## src/rtl/qam16_demapper_if.sv

```systemverilog
// Sample-in / symbol-out bundle for the 16-QAM demapper.
// err_mag exists only when QAM_DEMAP_ERR_EN is defined.
interface qam16_demapper_if #(
  parameter int DATA_W = 8,
  parameter int CNT_W  = 16
);
  logic signed [DATA_W-1:0] I_data;
  logic signed [DATA_W-1:0] Q_data;
  logic                     data_valid_i;
  logic                     start;
  logic                     done_flag_i;
  logic [3:0]               symbol;
  logic                     data_valid_o;
  logic                     done_flag_o;
  logic [CNT_W-1:0]         sym_count;
  logic                     busy;
`ifdef QAM_DEMAP_ERR_EN
  logic [DATA_W:0]          err_mag;

  modport master (
    output I_data, Q_data, data_valid_i, start, done_flag_i,
    input  symbol, data_valid_o, done_flag_o, sym_count, busy, err_mag
  );
  modport slave (
    input  I_data, Q_data, data_valid_i, start, done_flag_i,
    output symbol, data_valid_o, done_flag_o, sym_count, busy, err_mag
  );
`else
  modport master (
    output I_data, Q_data, data_valid_i, start, done_flag_i,
    input  symbol, data_valid_o, done_flag_o, sym_count, busy
  );
  modport slave (
    input  I_data, Q_data, data_valid_i, start, done_flag_i,
    output symbol, data_valid_o, done_flag_o, sym_count, busy
  );
`endif
endinterface

```

## src/rtl/qam16_demapper.sv

```systemverilog
// 16-QAM hard-decision demapper: 2-stage pipeline, start/done framed.
// Optional QAM_DEMAP_ERR_EN adds the err_mag distance-to-decision output.
module qam16_demapper #(
  parameter int DATA_W = 8,
  parameter int THR    = 41,
  parameter int CNT_W  = 16
) (
  input logic             clk,
  input logic             rst,
  qam16_demapper_if.slave bus
);

  typedef enum logic [1:0] {IDLE, RUN, FLUSH, DONE} state_t;

  localparam logic signed [DATA_W:0] THR_P = (DATA_W+1)'(THR);
  localparam logic signed [DATA_W:0] THR_N = -THR_P;

  state_t                   state_q, state_d;
  logic                     accept;
  logic [CNT_W-1:0]         cnt_q, cnt_d;
  logic                     busy_q;
  logic                     done_q;
  logic                     v1_q;
  logic signed [DATA_W-1:0] i_raw_q;
  logic signed [DATA_W-1:0] q_raw_q;
  logic                     dv_q;
  logic [3:0]               sym_q;
  logic [1:0]               i_bits, q_bits;

  function automatic logic [1:0] slice(input logic signed [DATA_W-1:0] x);
    logic signed [DATA_W:0] xe;
    xe = {x[DATA_W-1], x};
    if (xe <= THR_N)            return 2'b00;
    else if (x[DATA_W-1])       return 2'b10;
    else if (xe < THR_P)        return 2'b11;
    else                        return 2'b01;
  endfunction

  always_ff @(posedge clk) begin
    if (!rst) state_q <= IDLE;
    else      state_q <= state_d;
  end

  always_comb begin
    state_d = state_q;
    accept  = 1'b0;
    cnt_d   = cnt_q;
    case (state_q)
      IDLE: begin
        if (bus.start) begin
          state_d = RUN;
          cnt_d   = '0;
        end
      end
      RUN: begin
        accept = bus.data_valid_i;
        if (accept && (cnt_q != '1)) cnt_d = cnt_q + 1'b1;
        if (bus.done_flag_i) state_d = FLUSH;
      end
      FLUSH:   state_d = DONE;
      DONE:    state_d = IDLE;
      default: state_d = IDLE;
    endcase
  end

  assign i_bits = slice(i_raw_q);
  assign q_bits = slice(q_raw_q);

`ifdef QAM_DEMAP_ERR_EN
  localparam logic signed [DATA_W+1:0] LVL_IN  = (DATA_W+2)'(20);
  localparam logic signed [DATA_W+1:0] LVL_OUT = (DATA_W+2)'(61);

  logic [DATA_W:0] err_q;

  function automatic logic [DATA_W:0] axis_err(input logic signed [DATA_W-1:0] x,
                                               input logic [1:0] b);
    logic signed [DATA_W+1:0] lvl;
    logic signed [DATA_W+1:0] d;
    case (b)
      2'b00:   lvl = -LVL_OUT;
      2'b10:   lvl = -LVL_IN;
      2'b11:   lvl = LVL_IN;
      default: lvl = LVL_OUT;
    endcase
    d = {{2{x[DATA_W-1]}}, x} - lvl;
    if (d[DATA_W+1]) d = -d;
    return d[DATA_W:0];
  endfunction

  always_ff @(posedge clk) begin
    if (!rst)      err_q <= '0;
    else if (v1_q) err_q <= axis_err(i_raw_q, i_bits) + axis_err(q_raw_q, q_bits);
  end

  assign bus.err_mag = err_q;
`endif

  // Stage 1 holds the raw sample; stage 2 holds the decision.
  always_ff @(posedge clk) begin
    if (!rst) begin
      cnt_q   <= '0;
      busy_q  <= 1'b0;
      done_q  <= 1'b0;
      v1_q    <= 1'b0;
      i_raw_q <= '0;
      q_raw_q <= '0;
      dv_q    <= 1'b0;
      sym_q   <= '0;
    end else begin
      cnt_q  <= cnt_d;
      busy_q <= (state_d == RUN) || (state_d == FLUSH);
      done_q <= (state_q == DONE);
      v1_q   <= accept;
      if (accept) begin
        i_raw_q <= bus.I_data;
        q_raw_q <= bus.Q_data;
      end
      dv_q <= v1_q;
      if (v1_q) sym_q <= {i_bits, q_bits};
    end
  end

  assign bus.symbol       = sym_q;
  assign bus.data_valid_o = dv_q;
  assign bus.done_flag_o  = done_q;
  assign bus.sym_count    = cnt_q;
  assign bus.busy         = busy_q;

endmodule

```

## src/flat_wrapper.sv

```systemverilog
// flat-port wrapper written by rule: the top's interface ports become plain ports
module qam16_demapper_flat 
#(
  parameter int DATA_W = 8,
  parameter int THR    = 41,
  parameter int CNT_W  = 16
)
  (clk, rst, bus_I_data, bus_Q_data, bus_data_valid_i, bus_start, bus_done_flag_i, bus_symbol, bus_data_valid_o, bus_done_flag_o, bus_sym_count, bus_busy);
  qam16_demapper_if #(.DATA_W(DATA_W), .CNT_W(CNT_W)) bus_i ();
  input logic clk;
  input logic rst;
  input wire logic [$bits(bus_i.I_data)-1:0] bus_I_data;
  input wire logic [$bits(bus_i.Q_data)-1:0] bus_Q_data;
  input wire logic [$bits(bus_i.data_valid_i)-1:0] bus_data_valid_i;
  input wire logic [$bits(bus_i.start)-1:0] bus_start;
  input wire logic [$bits(bus_i.done_flag_i)-1:0] bus_done_flag_i;
  output wire logic [$bits(bus_i.symbol)-1:0] bus_symbol;
  output wire logic [$bits(bus_i.data_valid_o)-1:0] bus_data_valid_o;
  output wire logic [$bits(bus_i.done_flag_o)-1:0] bus_done_flag_o;
  output wire logic [$bits(bus_i.sym_count)-1:0] bus_sym_count;
  output wire logic [$bits(bus_i.busy)-1:0] bus_busy;
  assign bus_i.I_data = bus_I_data;
  assign bus_i.Q_data = bus_Q_data;
  assign bus_i.data_valid_i = bus_data_valid_i;
  assign bus_i.start = bus_start;
  assign bus_i.done_flag_i = bus_done_flag_i;
  assign bus_symbol = bus_i.symbol;
  assign bus_data_valid_o = bus_i.data_valid_o;
  assign bus_done_flag_o = bus_i.done_flag_o;
  assign bus_sym_count = bus_i.sym_count;
  assign bus_busy = bus_i.busy;
  qam16_demapper #(.DATA_W(DATA_W), .THR(THR), .CNT_W(CNT_W)) u_core (.clk(clk), .rst(rst), .bus(bus_i));
endmodule
```

## config.mk

```make
export PLATFORM = asap7
export DESIGN_NAME = qam16_demapper_flat
export DESIGN_NICKNAME = d
export VERILOG_FILES = /design/src/rtl/qam16_demapper_if.sv /design/src/rtl/qam16_demapper.sv /design/src/flat_wrapper.sv
export SDC_FILE = /design/constraint.sdc
export NUM_CORES = 1
export LEC_CHECK = 0
export BUFFER_PORTS_ARGS = -buffer_cell BUFx4_ASAP7_75t_R
export CAP_MARGIN = 20
export CORE_MARGIN = 1
export CORE_UTILIZATION = 30
export CORNER = BC
export DETAILED_ROUTE_END_ITERATION = 8
export GPL_TIMING_DRIVEN = 0
export MAX_ROUTING_LAYER = M5
export REMOVE_ABC_BUFFERS = 1
export SKIP_LAST_GASP = 1
export SYNTH_ARGS = -nofsm -noshare
export SYNTH_HDL_FRONTEND = slang
export SYNTH_SLANG_ARGS = --single-unit
export TNS_END_PERCENT = 10
```

## constraint.sdc

```tcl
# times in ps, capacitances in fF
create_clock -name clk -period 610 [get_ports clk]
set_clock_uncertainty 20 [all_clocks]
set_input_delay 30.5 -clock clk [delete_from_list [all_inputs] [get_ports clk]]
set_output_delay 30.5 -clock clk [all_outputs]
set_load 5 [all_outputs]
```

# Word-level counts from Yosys, hierarchy flattened

Cells that the tools add are included.

Input port bits: 21
Register bits: 42
Word-level logic and storage cells: 40
Output and inout port bits: 23

Order comparisons: 4
Add/sub/neg operators: 1
Multiplexer cells: 13
Equal/unequal tests: 8
Reduce and logical (&&, ||, !) cells: 5

Operators by type and width:

| kind                  | count |
|---|---|
| $mux 16               | 2 |
| $pmux 16 s2           | 1 |
| $add 16x1->16 const B | 1 |
| $le 8x7->1 const B    | 2 |
| $lt 8x7->1 const B    | 2 |
| $mux 2                | 8 |
| $ne 16x16->1 const B  | 1 |
| $pmux 2 s4            | 1 |
| $eq 2x2->1 const B    | 3 |
| $eq 2x1->1 const B    | 2 |
| $reduce_and 3->1      | 1 |
| $logic_not 2->1       | 1 |
| $ne 2x1->1 const B    | 1 |
| $ne 2x2->1 const B    | 1 |
| $reduce_bool 2->1     | 1 |
| $logic_and 1x1->1     | 1 |
| $logic_or 1x1->1      | 1 |
| $mux 1                | 1 |

# Logic depth before layout (Yosys ltp)

Depth in word-level cells: 4
Gate-level depth with buffers: 7
Gate-level depth less buffers: 5

# Worst setup path before layout

OpenSTA, ideal clock, no wires.

Path type: flip-flop to flip-flop
Start point: reg u_core.cnt_q[6] (netlist: u_core.bus.sym_count[6])
End point: reg u_core.cnt_q[3] (netlist: u_core.bus.sym_count[3])
Library setup time: 15.1 ps
Data arrival time: 193.2 ps
Setup slack: 381.7 ps
Buffers on the path: 2
Cell stages (with the launch flop): 8
Required time: 574.9 ps
Clock period less this slack: 228.3 ps
Cell sequence: DFFHQNx1 OR5x1 BUFx3 OR3x2 OAI21x1 BUFx6f AO32x1 OA21x2

Word-level cells in the longest chain between the ends: 4

RTL lines:

| item                       | RTL line              | RTL |
|---|---|---|
| start: declaration         | qam16_demapper.sv:20  | `logic [CNT_W-1:0] cnt_q, cnt_d;` |
| start signal: assignment   | qam16_demapper.sv:110 | `cnt_q <= cnt_d;` |
| $ne 16x16->1               | qam16_demapper.sv:57  | `if (accept && (cnt_q != '1)) cnt_d = cnt_q + 1'b1;` |
| $logic_and 1x1->1          | qam16_demapper.sv:57  |  |
| $ne 2x1->1 (no line)       | -                     |  |
| $reduce_and 3->1 (no line) | -                     |  |

No other way between the ends.
A chain may end at the register's enable or synchronous reset.

# Final worst setup path

Start point: reg u_core.state_q[1]
End point: reg u_core.q_raw_q[6]

Word-level cells in the longest chain between the ends: 2

RTL lines:

| item                     | RTL line              | RTL |
|---|---|---|
| start: declaration       | qam16_demapper.sv:18  | `state_t state_q, state_d;` |
| start signal: assignment | qam16_demapper.sv:41  | `else state_q <= state_d;` |
| $eq 2x1->1               | qam16_demapper.sv:48  | `case (state_q)` |
| $mux 1                   | qam16_demapper.sv:48  |  |
| end signal: assignment   | qam16_demapper.sv:116 | `q_raw_q <= bus.Q_data;` |
| end: declaration         | qam16_demapper.sv:25  | `logic signed [DATA_W-1:0] q_raw_q;` |

No other way between the ends.

==> out/metrics.cfg <==
[status]
outcome=finished clean

[detailed_routing]
wl_m3_microns=264
dr.first_iter.drc_count=75
final_antenna_net_count=0
m4WireLength_microns=41
first_pass_iters=2
via_per_inst=6.205
wl_m2_microns=235
drc=0
routedWlPerCell_microns=1.576
via_count=2209
finalWirelength_microns=561

[placed_design]
dpl.hpwl_microns=384.5
pre_cts_ws_ps=350.3
dp_cells=329
place_congestion=0.5313
portBuffers=43

[power]
max-vdd-ir-drop_mv=1.080
finalPower_mw=0.2109
power_leakage_nw=22.84
p_per_area_nw_per_um2=5778

[die]
die_width_microns=11.88
row_count=36
die_area_sq_um=141.2
core-area_sq_um=95.53
die_y_microns=11.88
start_util_pct=30.68
ios=44

[worst_setup_path]
worst_setup_path_start_kind=register
r2r_slack_ps=348
cp.required_ps=622
critPathKind=reg -> reg
path_max_fanout=32
end_kind=register
cp.arrival_ps=274

[synthesis]
ys.flop_type=DFFHQNx1
synthTopCellsByCount=DFFHQNx1, INVx1, OA211x2
yosys.cell_types.count=31
synthCells=230
synth.avg_cell_area_sq_um=0.1274
synthesis.area_sq_um=29.31
synth_largest_area_cell=DFFHQNx1
synth_top_cell_area_share_pct=41.79
synth-seq-cells=42
yosysWarnings=1
yosys-top-cells-area=DFFHQNx1, OA211x2, NAND2x1
ys_async_sr_fraction_pct=0
yosysMostFrequentCell=DFFHQNx1
yosysSeqAreaShare_pct=41.79

[sta]
period_share_pct=42.98
period_needed_ps=262.2
setup_viol=0
worstMarginPinSlew_ps=197.5
finalHoldViolations=0
fmax_mhz=3815
slew_viol_final=0
slew-limit-headroom_pct=38.28
timing.setup.tns_ps=0
hold-worst-slack_ps=4.067
setup_ws_ps=347.8
grt_setup_unrepaired=no

[cts]
numCtsBuffers=5
cts-resized-gates=0
cts_tree=done
cts-root-buf=BUFx2
path_clk_slew_ps=27
clock_latency_ps=41
clock-sinks=42
htreeDepth=2
clk_path_buf_depth=2

[finish]
fin_cells=356
antenna_cells=0
layout-drive-gt1-share_pct=43.66
area_growth_pct=24.53
fillCellCount=486
ff_latch_area_sq_um=12.25
multi_input_area_sq_um=14.20
fin_nets=304

[job]
cap_viol_max_count=0

[global_route]
grt_overflow=0
grt_pass1_wl_microns=893
grt_max_degree=39
grtUsageTotal_pct=6.366
grt_pass1_vias=2085

[worst_hold_path]
hold_path.class=in -> reg

[path summary, 6_finish.rpt]
| kind | from | to | depth (start not counted) |
|---|---|---|---|
| setup / recovery | u_core.state_q[1] | u_core.q_raw_q[6] | 4 |
| hold / removal | bus_done_flag_i | u_core.state_q[0] | 4 |
| setup reg to reg | u_core.state_q[1] | u_core.q_raw_q[6] | 4 |
| hold reg to reg | u_core.bus.sym_count[11] | u_core.bus.sym_count[11] | 1 |
[cell type report]
type	count	area share, %
multi-input combinational	140	38.91
clock inverter	1	0.2797
inverter	32	3.835
tap	72	5.753
clock buffer	7	1.838
sequential	42	33.56
timing repair buffer	62	15.82
[state kept, by name, indices dropped and copies added, names as in the netlist]
| signal | count |
|---|---|
| u_core.state_q | 2 |
| u_core.i_raw_q | 8 |
| u_core.bus.sym_count | 16 |
| u_core.bus.symbol | 4 |
| u_core.bus.data_valid_o | 1 |
| u_core.bus.busy | 1 |
| u_core.bus.done_flag_o | 1 |
| u_core.q_raw_q | 8 |
| u_core.v1_q | 1 |
[cell families (layout without fill, tap and decap cells)]
family          count (synthesis)  in the layout  share of synthesized area (%)
simple gates                   71             71                          22.99
compound gates                 69             69                          25.47
buf+inv                        48            102                          9.751
flops                          42             42                          41.79
[metal layers]
layer  GRT usage, %  up-vias  share of wire [%]
M6                -        0                  0
M1                -      915                  -
M5            1.497        0                3.6
M2            10.94     1169                 42
M3            9.738      100                 47
M4            1.677       25                7.3
M7                -        -                  0
[report_power, final]
part           total (mW)  switching (mW)  internal (mW)
clock network      0.0623          0.0365         0.0258
registers           0.113         0.00378          0.109
logic              0.0357          0.0152         0.0205
[worst max-delay path, stage by stage (launching register included)]
cell and delay (ps):
DFFHQNx1 61, INVx1 23, OR3x1 89, NAND2x1 25, OA211x2 23
[through the flow]
step                util (%)  instance area [sq um]
floorplan                  -                  27.85
global placement       35.94                  34.34
detailed placement     35.94                  34.34
CTS                    38.20                  36.49
global route           38.20                  36.49
finish                 38.20                  36.49
[placed cells by master (no fill, tap or decap)]
cell type,count
OAI21x1,1
BUFx4,43
DFFHQNx1,42
OR4x1,3
OR4x2,2
BUFx2,25
AND5x1,1
AO32x1,9
BUFx12,1
AND4x1,5
NOR2x1,5
NOR3x1,2
OR2x2,5
AOI211x1,1
OR3x4,1
AO33x2,1
INVx1,32
OA211x2,24
AO21x2,1
AO21x1,16
OA21x2,14
OR5x1,1
INVx5,1
OR3x1,8
NAND3x1,1
NAND2x1,19
AO22x1,1
AND2x2,4
AND3x1,12
AOI21x1,1
OR3x2,2
[what timing repair did]
action                                 CTS  global route
setup buffers                            0             0
hold buffers                            19             0
endpoints found under the hold margin   18             0
No activity file was read; power rests on OpenSTA's default activity.
